File: src/rtl/hazard_controller_pkg.sv
// pipeline_pkg: shared types and constants for the pipeline control unit.
// Contents: state_t (RUN, LOAD_STALL, FLUSH), REG_ADDR_W, PC_WIDTH_DEF, ZERO_REG.
package pipeline_pkg;
    typedef enum logic [1:0] {RUN, LOAD_STALL, FLUSH} state_t;
    localparam int REG_ADDR_W = 5;
    localparam int PC_WIDTH_DEF = 11;
    localparam logic [REG_ADDR_W-1:0] ZERO_REG = 5'd0;
endpackage

File: src/rtl/hazard_controller_if.sv
// hazard_controller_if: pipeline <-> hazard controller signal bundle.
// ID/EX/MEM status flows pipeline -> controller.
// PC, IF/ID and ID/EX controls plus the statistics counters flow back to the pipeline.
// Modport master: the controller. Modport slave: the pipeline.
interface hazard_controller_if
    import pipeline_pkg::*;
#(
    parameter int PC_WIDTH = PC_WIDTH_DEF
);
    logic [REG_ADDR_W-1:0] id_rs;
    logic [REG_ADDR_W-1:0] id_rt;
    logic                  id_uses_rs;
    logic                  id_uses_rt;
    logic                  id_branch_taken;
    logic [PC_WIDTH-1:0]   id_branch_target;
    logic                  ex_mem_read;
    logic [REG_ADDR_W-1:0] ex_dest;
    logic                  mem_busy;
    logic                  pc_write;
    logic                  pc_src;
    logic [PC_WIDTH-1:0]   pc_target;
    logic                  if_id_write;
    logic                  if_id_flush;
    logic                  id_ex_write;
    logic                  id_ex_bubble;
    logic [15:0]           stall_count;
    logic [15:0]           flush_count;

    modport master (
        input  id_rs, id_rt, id_uses_rs, id_uses_rt, id_branch_taken, id_branch_target,
               ex_mem_read, ex_dest, mem_busy,
        output pc_write, pc_src, pc_target, if_id_write, if_id_flush, id_ex_write,
               id_ex_bubble, stall_count, flush_count
    );

    modport slave (
        output id_rs, id_rt, id_uses_rs, id_uses_rt, id_branch_taken, id_branch_target,
               ex_mem_read, ex_dest, mem_busy,
        input  pc_write, pc_src, pc_target, if_id_write, if_id_flush, id_ex_write,
               id_ex_bubble, stall_count, flush_count
    );
endinterface

File: src/rtl/hazard_controller_sat_counter16.sv
// sat_counter16: 16-bit event counter that sticks at all-ones.
// Ports: clock, reset (sync, active-high), inc (count enable), count (current value).
module sat_counter16 (
    input  logic        clock,
    input  logic        reset,
    input  logic        inc,
    output logic [15:0] count
);
    always_ff @(posedge clock)
        if (reset)
            count <= '0;
        else if (inc && count != 16'hFFFF)
            count <= count + 16'd1;
endmodule

File: src/rtl/hazard_controller.sv
// hazard_controller: load-use stall, branch flush and memory-wait freeze control.
// Ports:
// - clock, reset: sync, active-high.
// - bus (master modport): ID/EX/MEM status in.
// - bus: PC/IF-ID/ID-EX controls and saturating stall/flush counters out.
module hazard_controller
    import pipeline_pkg::*;
#(
    parameter int FLUSH_CYCLES = 1,
    parameter int PC_WIDTH     = PC_WIDTH_DEF
)(
    input  logic                 clock,
    input  logic                 reset,
    hazard_controller_if.master  bus
);
    state_t     state, nxt;
    logic [2:0] cnt, cnt_n;
    logic       hz;

    // A load in EX feeding a register actually read in ID.
    // LOAD_STALL masks it because the load has advanced by then.
    assign hz = bus.ex_mem_read && bus.ex_dest != ZERO_REG && state != LOAD_STALL &&
                ((bus.id_uses_rs && bus.id_rs == bus.ex_dest) ||
                 (bus.id_uses_rt && bus.id_rt == bus.ex_dest));

    always_ff @(posedge clock)
        if (reset) begin
            state <= RUN;
            cnt   <= '0;
        end else begin
            state <= nxt;
            cnt   <= cnt_n;
        end

    always_comb begin
        nxt              = state;
        cnt_n            = cnt;
        bus.pc_write     = 1'b1;
        bus.pc_src       = 1'b0;
        bus.pc_target    = '0;
        bus.if_id_write  = 1'b1;
        bus.if_id_flush  = 1'b0;
        bus.id_ex_write  = 1'b1;
        bus.id_ex_bubble = 1'b0;
        if (bus.mem_busy) begin
            bus.pc_write    = 1'b0;
            bus.if_id_write = 1'b0;
            bus.id_ex_write = 1'b0;
        end else if (hz) begin
            bus.pc_write     = 1'b0;
            bus.if_id_write  = 1'b0;
            bus.id_ex_bubble = 1'b1;
            bus.if_id_flush  = state == FLUSH;
            nxt              = state == FLUSH ? FLUSH : LOAD_STALL;
        end else if (state == FLUSH) begin
            // The branch cycle is the first flush cycle, so FLUSH itself lasts FLUSH_CYCLES-1 cycles.
            bus.if_id_flush = 1'b1;
            cnt_n           = cnt - 3'd1;
            nxt             = cnt <= 3'd1 ? RUN : FLUSH;
        end else if (bus.id_branch_taken) begin
            bus.pc_src      = 1'b1;
            bus.pc_target   = bus.id_branch_target;
            bus.if_id_flush = 1'b1;
            cnt_n           = 3'(FLUSH_CYCLES - 1);
            nxt             = FLUSH_CYCLES == 1 ? RUN : FLUSH;
        end else begin
            nxt = RUN;
        end
    end

    sat_counter16 u_stall_cnt (
        .clock (clock),
        .reset (reset),
        .inc   (!bus.pc_write),
        .count (bus.stall_count)
    );

    sat_counter16 u_flush_cnt (
        .clock (clock),
        .reset (reset),
        .inc   (bus.pc_src),
        .count (bus.flush_count)
    );
endmodule

File: src/flat_wrapper.sv
// flat-port wrapper written by rule: the top's interface ports become plain ports
module hazard_controller_flat import pipeline_pkg::*;
#(
    parameter int FLUSH_CYCLES = 1,
    parameter int PC_WIDTH     = PC_WIDTH_DEF
)
  (clock, reset, bus_id_rs, bus_id_rt, bus_id_uses_rs, bus_id_uses_rt, bus_id_branch_taken, bus_id_branch_target, bus_ex_mem_read, bus_ex_dest, bus_mem_busy, bus_pc_write, bus_pc_src, bus_pc_target, bus_if_id_write, bus_if_id_flush, bus_id_ex_write, bus_id_ex_bubble, bus_stall_count, bus_flush_count);
  hazard_controller_if #(.PC_WIDTH(PC_WIDTH)) bus_i ();
  input  logic clock;
  input  logic reset;
  input wire logic [$bits(bus_i.id_rs)-1:0] bus_id_rs;
  input wire logic [$bits(bus_i.id_rt)-1:0] bus_id_rt;
  input wire logic [$bits(bus_i.id_uses_rs)-1:0] bus_id_uses_rs;
  input wire logic [$bits(bus_i.id_uses_rt)-1:0] bus_id_uses_rt;
  input wire logic [$bits(bus_i.id_branch_taken)-1:0] bus_id_branch_taken;
  input wire logic [$bits(bus_i.id_branch_target)-1:0] bus_id_branch_target;
  input wire logic [$bits(bus_i.ex_mem_read)-1:0] bus_ex_mem_read;
  input wire logic [$bits(bus_i.ex_dest)-1:0] bus_ex_dest;
  input wire logic [$bits(bus_i.mem_busy)-1:0] bus_mem_busy;
  output wire logic [$bits(bus_i.pc_write)-1:0] bus_pc_write;
  output wire logic [$bits(bus_i.pc_src)-1:0] bus_pc_src;
  output wire logic [$bits(bus_i.pc_target)-1:0] bus_pc_target;
  output wire logic [$bits(bus_i.if_id_write)-1:0] bus_if_id_write;
  output wire logic [$bits(bus_i.if_id_flush)-1:0] bus_if_id_flush;
  output wire logic [$bits(bus_i.id_ex_write)-1:0] bus_id_ex_write;
  output wire logic [$bits(bus_i.id_ex_bubble)-1:0] bus_id_ex_bubble;
  output wire logic [$bits(bus_i.stall_count)-1:0] bus_stall_count;
  output wire logic [$bits(bus_i.flush_count)-1:0] bus_flush_count;
  assign bus_i.id_rs = bus_id_rs;
  assign bus_i.id_rt = bus_id_rt;
  assign bus_i.id_uses_rs = bus_id_uses_rs;
  assign bus_i.id_uses_rt = bus_id_uses_rt;
  assign bus_i.id_branch_taken = bus_id_branch_taken;
  assign bus_i.id_branch_target = bus_id_branch_target;
  assign bus_i.ex_mem_read = bus_ex_mem_read;
  assign bus_i.ex_dest = bus_ex_dest;
  assign bus_i.mem_busy = bus_mem_busy;
  assign bus_pc_write = bus_i.pc_write;
  assign bus_pc_src = bus_i.pc_src;
  assign bus_pc_target = bus_i.pc_target;
  assign bus_if_id_write = bus_i.if_id_write;
  assign bus_if_id_flush = bus_i.if_id_flush;
  assign bus_id_ex_write = bus_i.id_ex_write;
  assign bus_id_ex_bubble = bus_i.id_ex_bubble;
  assign bus_stall_count = bus_i.stall_count;
  assign bus_flush_count = bus_i.flush_count;
  hazard_controller #(.FLUSH_CYCLES(FLUSH_CYCLES), .PC_WIDTH(PC_WIDTH)) u_core (.clock(clock), .reset(reset), .bus(bus_i));
endmodule
File: config.mk
export PLATFORM = asap7
export DESIGN_NAME = hazard_controller_flat
export DESIGN_NICKNAME = d
export VERILOG_FILES = /design/src/rtl/hazard_controller_pkg.sv /design/src/rtl/hazard_controller_if.sv /design/src/rtl/hazard_controller_sat_counter16.sv /design/src/rtl/hazard_controller.sv /design/src/flat_wrapper.sv
export SDC_FILE = /design/constraint.sdc
export NUM_CORES = 1
export LEC_CHECK = 0
export ABC_AREA = 1
export BUFFER_PORTS_ARGS = -buffer_cell BUFx2_ASAP7_75t_R
export CAP_MARGIN = 20
export CELL_PAD_IN_SITES_DETAIL_PLACEMENT = 0
export CELL_PAD_IN_SITES_GLOBAL_PLACEMENT = 1
export CORE_MARGIN = 1.5
export CORE_UTILIZATION = 35
export CORNER = WC
export CTS_BUF_LIST = BUFx8_ASAP7_75t_R
export DETAILED_ROUTE_END_ITERATION = 8
export GPL_ROUTABILITY_DRIVEN = 0
export PLACE_DENSITY = 0.82
export SYNTH_ARGS = -nofsm -noshare
export SYNTH_HDL_FRONTEND = slang
export SYNTH_SLANG_ARGS = --single-unit
File: constraint.sdc
# times in ps, capacitances in fF
create_clock -name clock -period 605 [get_ports clock]
set_input_delay 121 -clock clock [delete_from_list [all_inputs] [get_ports clock]]
set_output_delay 121 -clock clock [all_outputs]
set_load 1 [all_outputs]
Word-level counts from Yosys, hierarchy flattened
Index checks and enable logic that the tools add are counted. W data, S select, Z words.

Add/sub/neg operators: 3. Order comparisons: 1. Equal/unequal tests: 6. Multiplexer cells: 22. Bitwise gates (word level): 2. Reductions and logical operators: 12.

Operators with widths (count): $mux W11 (4); $add A16 B1 Y16 const B (2); $ne A16 B16 Y1 const B (2); $mux W1 (12); $eq A5 B5 Y1 (2); $mux W2 (4); $logic_and A1 B1 Y1 (7); $mux W3 (2); $reduce_bool A5 Y1 (1); $le A3 B1 Y1 const B (1); $reduce_and A3 Y1 (1); $sub A3 B1 Y3 const B (1); $eq A2 B2 Y1 const B (1); $ne A2 B1 Y1 const B (1); $not A1 Y1 (2); $reduce_bool A2 Y1 (1); $logic_not A1 Y1 (1); $logic_or A1 B1 Y1 (1).

Register bits: 37. Bits of input ports: 33. Output and inout bits: 49. Logic and storage cells: 50.

Depth between registers and ports, before layout
Gate-level depths: netlist (run 1).

Word-level depth: 8. Depth in mapped cells: 12.

By module
A second synthesis (run 1) with hierarchy kept.

Cells, all modules: 384. Area, all modules: 45.694 µm².

By module, submodules not included: sat_counter16 (instances 2, cells an instance 143, area each 16.607 µm²); hazard_controller (instances 1, cells an instance 98, area each 12.480 µm²).

Worst setup path before layout (run 1)
No wires, ideal clock.

Kind: input to output. From: input bus_ex_dest[1]. To: output bus_pc_target[1]. Data arrival time: 427.8 ps. Required time: 484.0 ps. Path slack: 56.2 ps. Stages on the path: 8. Path through: BUFx6f -> XOR2x2 -> NOR3x1 -> NAND2x1 -> AOI21x1 -> NOR2x2 -> BUFx2 -> AND3x1.

Word-level cells in the longest chain between the ends: 6. Elaborated cells on any way between the ends: 11.

RTL lines: start, declared (line flat_wrapper.sv:18) `input wire logic [$bits(bus_i.ex_dest)-1:0] bus_ex_dest;`; $eq A5 B5 Y1 (tied with other cells) (line hazard_controller.sv:23) `((bus.id_uses_rs && bus.id_rs == bus.ex_dest) ||`; $logic_and A1 B1 Y1 (on tied branches) (line hazard_controller.sv:23, hazard_controller.sv:22, hazard_controller.sv:24); $logic_or A1 B1 Y1 or $logic_and A1 B1 Y1 (tied branches) (line hazard_controller.sv:23, hazard_controller.sv:22); $logic_and A1 B1 Y1 * (line hazard_controller.sv:22) `assign hz = bus.ex_mem_read && bus.ex_dest != ZERO_REG && state != LOAD_STALL &&`; $mux W11 * (line hazard_controller.sv:49) `end else if (hz) begin`; $mux W11 * (line hazard_controller.sv:45) `if (bus.mem_busy) begin`; end, declared (line flat_wrapper.sv:22) `output wire logic [$bits(bus_i.pc_target)-1:0] bus_pc_target;`.

Mark *: on every way between the ends. The rest lies on a longest branch, timed or not.

Final worst setup path (run 1)
From: input bus_ex_dest[4]. To: output bus_pc_target[3].

Same word-level chain as after synthesis.

==> reports/results.ini, run 1 <==
[run_status]
outcome = completed

[critical_path]
rrSetupSlack_ps = 94
reg2reg_to = u_core.u_stall_cnt.count[3]$_SDFFE_PP0P_
reg2reg_from = u_core.u_stall_cnt.count[0]$_SDFFE_PP0P_
worstPathArrival_ps = 441
cp.required_ps = 484
max_stage_delay_ps = 53
critPathSlowestCell = AND3x1
end_kind = output port
ff2ff_path_depth = 10
cp-start-kind = primary input
path_cells = BUFx2, INVx1, NAND2x1, NAND2x1, NOR2x1, NAND3x1, AOI21x1, NOR2x2, AND3x1, BUFx2
startpoint = bus_ex_dest[4]
worstPathMaxFanout = 15
critical_path_class = primary input to output port
endpoint = bus_pc_target[3]

[synthesis]
synth-seq-cells = 37
netlist_top_cells_count = 50 x INVx1, 48 x NAND2x1, 39 x NOR2x1, 37 x DFFHQNx1, 32 x AOI21x1
synth_area_leader_cell = DFFHQNx1
yosys.area_share.adder_pct = 0
synthTopCellsByArea = DFFHQNx1 27%, NAND2x1 10%, XOR2x2 10%
post_synth_and_or_nand_nor_area_fraction_pct = 32.3
synthXorXnorAreaFrac_pct = 10.3
synth_cell_types = 28
synth.avg_cell_area_um2 = 0.118
syn_area_um2 = 40.7
seq_area_frac_synth_pct = 26.5
async_reset_ff_share_pct = 0
ys.flop_type = DFFHQNx1
synth_cells = 346
yosys.cell_count.top_type = INVx1
ys.warnings.count = 1
yosysTopAreaCellShare_pct = 26.5
synth_compound_area_share_pct = 20.8
synth_comb_area_leader = simple AND/OR/NAND/NOR gates
synth_nets = 379

[sta]
fin_ws_ps = 42.8
whs_ps = 104
setup_viol = 0
relSlewSlack_pct = 35.8
hold_viol = 0
post-route-period-util_pct = 92.9
rsz0062_at_grt = no
fmax_mhz = 1780
fin_tns_setup_ps = 0
final_max_slew_viol_count = 0
worstMarginPinSlew_ps = 206
fin_crit_ps = 562
finClkSkew_ps = 2.86

[die]
die_area_um2 = 190
coreArea_um2 = 113
start_util_pct = 35.9
die_y_um = 13.8
io_pins = 82
fp-row-count = 39
fp.dieW_um = 13.8

[placement]
dp_hpwl_um = 677
port_buffers = 81
dpl.cell_count = 494
pre_cts_ws_ps = 41.6

[grt]
grt_pass1_wl_um = 1370
grt_overflow = 0
grt_pass1_vias = 2946
grt_usage_pct = 5.33
grt_max_degree = 18

[clocking]
ctsResizeCount = 0
postCtsSetupRepairBufs = 0
root_buffer = BUFx8
clock_latency_ps = 67
cts_made_buffers = 5
clock-sinks = 37
htreeDepth = 2
clk_pin_slew_ps = 23
cts_tree = built
hold_buffers = 0
clk_path_buf_depth = 2

[route]
wl_um = 828
drc = 0
ant_nets = 0
drtIter0Drc = 28
vias = 2988
drt_pass1_iterations = 4
routedWlPerCell_um = 1.65
vias_per_cell = 5.96

[pwr]
power_density_mw_per_mm2 = 2680
leakagePower_nw = 606
max-vdd-ir-drop_uv = 1520

[run]
max_cap_violations = 0

[cells_and_area]
nNetsFinal = 456
fin_util_pct = 43.2
n_antenna_cell = 0
drive_gt1_share_pct = 35.7
n_fill_cell = 603
syn_to_final_growth_pct = 20.2
final-instance-count-excl-fill = 501

[min_path]
hp-class = flip-flop to flip-flop
hold_depth = 3

[critical path: cells and delay by family]
kind	cells	cell delay, ps
and+or+nand+nor	6	202
buffers and inverters	3	89
AOI/OAI and AO/OA	1	26
[cell families after synthesis]
family,after synthesis
compound gates,74
flops,37
buf+inv,74
xor+xnor,26
simple gates,135
[worst min path at each step]
| stage | slack [ps] | end | startpoint |
|---|---|---|---|
| 6_report | 104 | u_core.u_stall_cnt.count[8]$_SDFFE_PP0P_ | u_core.u_stall_cnt.count[8]$_SDFFE_PP0P_ |
| 4_1_cts | 104 | u_core.u_stall_cnt.count[8]$_SDFFE_PP0P_ | u_core.u_stall_cnt.count[8]$_SDFFE_PP0P_ |
| 3_5_place_dp | 103 | u_core.u_stall_cnt.count[8]$_SDFFE_PP0P_ | u_core.u_stall_cnt.count[8]$_SDFFE_PP0P_ |
| 3_3_place_gp | 104 | u_core.u_stall_cnt.count[8]$_SDFFE_PP0P_ | u_core.u_stall_cnt.count[8]$_SDFFE_PP0P_ |
| 2_1_floorplan | 101 | u_core.u_stall_cnt.count[15]$_SDFFE_PP0P_ | u_core.u_stall_cnt.count[15]$_SDFFE_PP0P_ |
| 5_1_grt | 110 | u_core.u_stall_cnt.count[8]$_SDFFE_PP0P_ | u_core.u_stall_cnt.count[8]$_SDFFE_PP0P_ |
[layout make-up]
class	count	area [um^2]	share of cell area, %
multi-input combinational	235	25.8	52.7
sequential	37	10.8	22.1
timing repair buffer	88	6.42	13.1
inverter	56	2.55	5.22
tap	78	2.27	4.65
clock buffer	6	1.05	2.15
clock inverter	1	0.0437	0.0894
[registers in the layout (all words and copies together), names as in the netlist]
register and count:
u_core.state 2, u_core.u_stall_cnt.count 16, u_core.cnt 3, u_core.u_flush_cnt.count 16
[power by group]
part / switching (mW) / total, mW / internal (mW) / leakage, nW
clock network: 0.0192 / 0.0457 / 0.0266 / 20.2
registers: 0.00100 / 0.0596 / 0.0585 / 94.6
logic: 0.0143 / 0.0257 / 0.0109 / 491
total: 0.0344 / 0.131 / 0.0960 / 606
[placed cells by master (no fill, tap or decap), types with 2 or more instances in the layout]
cell type / instances
NAND2x1: 48
AND3x1: 17
OA211x2: 3
OAI22x1: 2
OAI21x1: 21
INVx2: 5
XOR2x2: 26
AOI21x1: 32
NAND3x1: 4
BUFx8: 6
NOR2x1: 39
BUFx2: 88
AO21x1: 8
OR3x1: 2
NOR3x1: 6
NAND2x2: 2
AND2x2: 9
INVx1: 51
DFFHQNx1: 37
AOI22x1: 3
OA21x2: 5
NOR2x2: 4
[per-layer routing]
layer | vias to the layer above | track usage [%] | wire (um)
M6 | 0 | 0 | 0
M3 | 151 | 10.5 | 392
M5 | 0 | 2.49 | 60
M7 | - | 0 | 0
M2 | 1540 | 11.0 | 313
M1 | 1232 | - | -
M4 | 65 | 2.05 | 62
[stage by stage]
step / power (mW) / cell area (um^2)
detailed placement: 0.0875 / 47.8
floorplan: 0.0809 / 40.7
global placement: 0.0873 / 47.8
global route: 0.135 / 48.9
finish: 0.131 / 48.9
CTS: 0.132 / 48.9
No activity file was read; power rests on OpenSTA's default activity.
==> inputs of run 2 (changes only) <==
Settings changed: ABC_AREA 1 to not set, PLACE_DENSITY 0.82 to 0.83.
==> reports/results.ini, run 2 <==
[synthesis]
synth_cell_types = 38  ; +36%
synth_area_leader_cell = DFFHQNx1
yosys.cell_count.top_type = INVx1
yosysTopAreaCellShare_pct = 29.8  ; +3.3 points
synthTopCellsByArea = DFFHQNx1 30%, INVx1 5.8%, OR3x1 5.6%
ys.flop_type = DFFHQNx1
synth-seq-cells = 37  ; unchanged
synth_cells = 299  ; -14%
syn_area_um2 = 36.2  ; -11%
netlist_top_cells_count = 48 x INVx1, 37 x DFFHQNx1, 23 x OR3x1, 22 x NOR2x1, 17 x AND2x2
synth_nets = 332  ; -12%
synth.avg_cell_area_um2 = 0.121  ; +2.9%
seq_area_frac_synth_pct = 29.8  ; +3.3 points
async_reset_ff_share_pct = 0  ; unchanged
ys.warnings.count = 1  ; unchanged

[sta]
fin_ws_ps = 31.6  ; -11.1 ps
setup_viol = 0  ; unchanged
worstMarginPinSlew_ps = 149  ; -56.7 ps
post-route-period-util_pct = 94.8  ; +1.8 points
final_max_slew_viol_count = 0  ; unchanged
rsz0062_at_grt = no
relSlewSlack_pct = 53.5  ; +18 points
hold_viol = 0  ; unchanged
fin_crit_ps = 573  ; +11.1 ps
fmax_mhz = 1740  ; -1.9%
finClkSkew_ps = 2.48  ; -0.381 ps
fin_tns_setup_ps = 0  ; unchanged

[placement]
port_buffers = 81  ; unchanged
dpl_cell_area_um2 = 42.9  ; -10%
dpl.cell_count = 440  ; -11%
pre_cts_ws_ps = 18.2  ; -23.4 ps
dp_hpwl_um = 631  ; -6.8%

[die]
start_util_pct = 35.7  ; -0.27 points
fp.dieW_um = 13.2  ; -4.4%
coreArea_um2 = 101  ; -10%
fp-row-count = 37  ; -5.1%
io_pins = 82  ; unchanged
die_y_um = 13.2  ; -4.4%
die_area_um2 = 173  ; -8.7%

[cells_and_area]
final_cell_mix = 87 x BUFx2, 49 x INVx1, 37 x DFFHQNx1
layout_commonest_cell = BUFx2
drive_gt1_share_pct = 46.1  ; +10 points
syn_to_final_growth_pct = 21.4
final-instance-count-excl-fill = 447  ; -11%
postLayoutCellArea_um2 = 43.9  ; -10%
reg_top3 = u_core.u_flush_cnt.count: 16 flops, u_core.u_stall_cnt.count: 16 flops, u_core.cnt: 3 flops
n_antenna_cell = 0  ; unchanged
nNetsFinal = 406  ; -11%

[clocking]
postCtsSetupRepairBufs = 0  ; unchanged
hold_buffers = 0  ; unchanged
root_buffer = BUFx8
ctsResizeCount = 0  ; unchanged
clock-sinks = 37  ; unchanged
cts_made_buffers = 5  ; unchanged
htreeDepth = 2  ; unchanged
clock_latency_ps = 67  ; about the same
clk_path_buf_depth = 2  ; unchanged
clk_pin_slew_ps = 22  ; about the same
cts_tree = built

[run_status]
outcome = completed

[route]
drc = 0  ; unchanged
drtIter0Drc = 54  ; +93%
vias_per_cell = 6.45  ; +8.1%
vias = 2881  ; -3.6%
wl_um = 818  ; -1.2%
ant_nets = 0  ; unchanged
drt_pass1_iterations = 2  ; -2
routedWlPerCell_um = 1.83  ; +11%

[critical_path]
worstPathArrival_ps = 452  ; +11 ps
cp-start-kind = primary input
end_kind = output port
cp.required_ps = 484  ; about the same
rrSetupSlack_ps = 80  ; -13 ps
critical_path_class = primary input to output port
worstPathMaxFanout = 12  ; -3

[min_path]
hp-class = flip-flop to flip-flop

[grt]
grt_overflow = 0  ; unchanged
grt_max_degree = 19  ; +1
grt_pass1_vias = 2712  ; -7.9%
grt_usage_pct = 5.61  ; +0.28 points
grt_pass1_wl_um = 1320  ; -4.1%

[pwr]
max-vdd-ir-drop_uv = 913  ; -40%
leakagePower_nw = 572  ; -5.5%
power_uw = 123  ; -6.2%
power_density_mw_per_mm2 = 2800  ; +4.4%

[run]
max_cap_violations = 0  ; unchanged

==> run 2: final cells by class <==
type	instances	area [um^2]
well taps	74	2.16
clock buffers	6	1.05
fillers	528	57.5
clock inverters	1	0.0437
flip-flops and latches	37	10.8
multi-input cells	190	21.2
inverters	51	2.27
repair buffers	88	6.43
==> run 2: stage by stage <==
step | util, % | hold WS [ps]
6_report | 43.3 | 84.6
5_1_grt | 43.3 | 87.6
4_1_cts | 43.3 | 84.5
3_5_place_dp | 42.3 | 84.1
3_3_place_gp | 42.3 | 83.1
2_1_floorplan | - | 81.3
==> run 2: path summary, 6_finish.rpt <==
path | startpoint | endpoint | cells after the start
min | u_core.u_stall_cnt.count[15]$_SDFFE_PP0P_ | u_core.u_stall_cnt.count[15]$_SDFFE_PP0P_ | 1
max | bus_ex_dest[2] | bus_if_id_write | 8
min reg2reg | u_core.u_stall_cnt.count[15]$_SDFFE_PP0P_ | u_core.u_stall_cnt.count[15]$_SDFFE_PP0P_ | 1
max reg2reg | u_core.u_flush_cnt.count[1]$_SDFFE_PP0P_ | u_core.u_flush_cnt.count[2]$_SDFFE_PP0P_ | 6
==> run 2: power by group <==
part           switching, mW  total (mW)  internal, mW
clock                 0.0189      0.0455        0.0265
combinational        0.00852      0.0183       0.00930
sequential           0.00104      0.0592        0.0580
total                 0.0285       0.123        0.0939
==> run 2: routing by layer <==
metal  wire length (um)  vias to the layer above  GRT usage, %  part of all wire (%)
M2                  352                     1514          13.5                    43
M1                    -                     1171             -                     -
M7                    0                        -             0                     0
M4                   75                       34          2.21                   9.2
M6                    0                        0             0                     0
M5                   28                        0          1.62                   3.4
M3                  362                      162          10.1                    44
==> run 2: logic make-up (layout without fill, tap and decap cells) <==
family / count (synthesis) / after routing / synth area share [%]
AOI/OAI and AO/OA: 58 / 58 / 21.4
buffers and inverters: 72 / 146 / 11.6
xor gates and xnor gates: 11 / 11 / 4.88
and+or+nand+nor: 121 / 121 / 32.3
DFF: 37 / 37 / 29.8
==> run 2: critical path, stage by stage <==
cell	delay, ps
BUFx2	32
XNOR2x2	45
AND4x1	52
AO32x1	55
AO21x1	40
INVx2	14
BUFx2	48
BUFx2	42
==> inputs of run 3 (changes only) <==
--- a/config.mk
+++ b/config.mk
@@ -16,3 +16,2 @@
 export DETAILED_ROUTE_END_ITERATION = 8
-export GPL_ROUTABILITY_DRIVEN = 0
 export PLACE_DENSITY = 0.83
--- a/constraint.sdc
+++ b/constraint.sdc
@@ -4,2 +4,2 @@
 set_output_delay 121 -clock clock [all_outputs]
-set_load 1 [all_outputs]
+set_load 5 [all_outputs]
==> reports/results.ini, run 3 (same netlist as run 2, synthesis figures left out) <==
[cells_and_area]
syn_to_final_growth_pct = 22.3
final_cell_mix = 88 x BUFx2, 48 x INVx1, 37 x DFFHQNx1
fin_util_pct = 43.6  ; +0.30 points
reg_top3 = u_core.u_flush_cnt.count: 16 flops, u_core.u_stall_cnt.count: 16 flops, u_core.cnt: 3 flops
nNetsFinal = 407  ; +0.25%
n_fill_cell = 553  ; +4.7%
layout_commonest_cell = BUFx2
n_antenna_cell = 0  ; unchanged
drive_gt1_share_pct = 46.7  ; +0.55 points
final-instance-count-excl-fill = 449  ; +0.45%

[run]
max_cap_violations = 0  ; unchanged

[grt]
grt_usage_pct = 5.56  ; -0.048 points
grt_pass1_wl_um = 1310  ; -0.30%
grt_overflow = 0  ; unchanged
grt_max_degree = 18  ; -1
grt_pass1_vias = 2725  ; +0.48%

[critical_path]
rrSetupSlack_ps = 93  ; +13 ps
cp.required_ps = 484  ; about the same
critical_path_class = primary input to output port
cp-start-kind = primary input
startpoint = bus_ex_dest[0]
worstPathArrival_ps = 463  ; +11 ps
worstPathMaxFanout = 13  ; +1
end_kind = output port
endpoint = bus_pc_target[2]
reg2reg_from = u_core.u_stall_cnt.count[1]$_SDFFE_PP0P_
ff2ff_path_depth = 6  ; unchanged
reg2reg_to = u_core.u_stall_cnt.count[14]$_SDFFE_PP0P_

[sta]
fin_tns_setup_ps = 0  ; unchanged
post-route-period-util_pct = 96.6  ; +1.8 points
finClkSkew_ps = 4.44  ; +1.96 ps
relSlewSlack_pct = 51.8  ; -1.7 points
setup_viol = 0  ; unchanged
hold_viol = 0  ; unchanged
fmax_mhz = 1710  ; -1.9%
final_max_slew_viol_count = 0  ; unchanged
worstMarginPinSlew_ps = 154  ; +5.47 ps
rsz0062_at_grt = no
fin_crit_ps = 584  ; +10.8 ps

[die]
die_area_um2 = 173  ; unchanged
fp-row-count = 37  ; unchanged
die_y_um = 13.2  ; unchanged
start_util_pct = 35.7  ; unchanged
coreArea_um2 = 101  ; unchanged
fp.dieW_um = 13.2  ; unchanged
io_pins = 82  ; unchanged

[pwr]
power_uw = 126  ; +2.3%
power_density_mw_per_mm2 = 2840  ; +1.6%
max-vdd-ir-drop_uv = 1340  ; +47%
leakagePower_nw = 574  ; +0.25%

[run_status]
outcome = completed

[placement]
port_buffers = 81  ; unchanged
dp_hpwl_um = 638  ; +1.0%
gp_congestion = 0.523
dpl.cell_count = 441  ; +0.23%

[clocking]
cts_made_buffers = 5  ; unchanged
clk_path_buf_depth = 2  ; unchanged
hold_buffers = 0  ; unchanged
htreeDepth = 2  ; unchanged
cts_tree = built
clock-sinks = 37  ; unchanged
postCtsSetupRepairBufs = 0  ; unchanged
clock_latency_ps = 68  ; +2 ps
ctsResizeCount = 0  ; unchanged
root_buffer = BUFx8
clk_pin_slew_ps = 24  ; +2 ps

[route]
ant_nets = 0  ; unchanged
vias_per_cell = 6.47  ; +0.45%
drc = 0  ; unchanged
drtIter0Drc = 57  ; +5.6%
routedWlPerCell_um = 1.82  ; -0.57%
wl_um = 817  ; -0.12%
vias = 2907  ; +0.90%
drt_pass1_iterations = 2  ; unchanged

[min_path]
hp-class = flip-flop to flip-flop

run 3: cell types whose count changed in the layout (fill, tap and decap cells not counted), sizes merged:
cell	delta
INV	+1
CKINVDC	+1
run 3: power by group:
group | switching, mW | total [mW] | internal (mW)
logic | 0.0113 | 0.0212 | 0.00941
clock network | 0.0217 | 0.0456 | 0.0239
registers | 0.000972 | 0.0590 | 0.0580
run 3: stage by stage:
stage          hold slack (ps)  instance area, um^2  setup WS [ps]
4_1_cts                   85.1                 44.3           19.4
3_5_place_dp              83.6                 42.9           18.6
3_3_place_gp              83.0                 42.9           22.1
2_1_floorplan             81.3                 36.2           3.58
6_report                  85.0                 44.3           20.8
5_1_grt                   87.6                 44.3           7.88
run 3: how the worst min path moves through the flow:
| stage | depth (start not counted) | startpoint | end |
|---|---|---|---|
| after floorplan | 1 | u_core.u_stall_cnt.count[15]$_SDFFE_PP0P_ | u_core.u_stall_cnt.count[15]$_SDFFE_PP0P_ |
| after global placement | 1 | u_core.u_stall_cnt.count[15]$_SDFFE_PP0P_ | u_core.u_stall_cnt.count[15]$_SDFFE_PP0P_ |
| after detailed placement | 1 | u_core.u_stall_cnt.count[15]$_SDFFE_PP0P_ | u_core.u_stall_cnt.count[15]$_SDFFE_PP0P_ |
| after CTS | 1 | u_core.u_stall_cnt.count[15]$_SDFFE_PP0P_ | u_core.u_stall_cnt.count[15]$_SDFFE_PP0P_ |
| after global routing | 1 | u_core.u_stall_cnt.count[15]$_SDFFE_PP0P_ | u_core.u_stall_cnt.count[15]$_SDFFE_PP0P_ |
| final | 1 | u_core.u_stall_cnt.count[15]$_SDFFE_PP0P_ | u_core.u_stall_cnt.count[15]$_SDFFE_PP0P_ |
run 3: final cells by class:
class | count | area [um^2] | area share, %
multi-input combinational | 190 | 21.2 | 47.9
sequential | 37 | 10.8 | 24.4
timing repair buffer | 89 | 6.50 | 14.7
inverter | 51 | 2.27 | 5.14
tap | 74 | 2.16 | 4.88
clock buffer | 5 | 0.875 | 1.98
clock inverter | 3 | 0.452 | 1.02
run 3: per-layer routing:
metal  routed length, um  GRT usage, %
M2                   340          12.5
M3                   376          10.8
M7                     0             0
M6                     0             0
M5                    28          1.43
M4                    70          2.39
run 3: worst max-delay path, cell delays in order:
cell and delay, ps:
BUFx2 29, XNOR2x2 57, AND4x1 30, AO32x1 57
AO21x2 48, INVx2 36, AND2x2 42, BUFx2 41
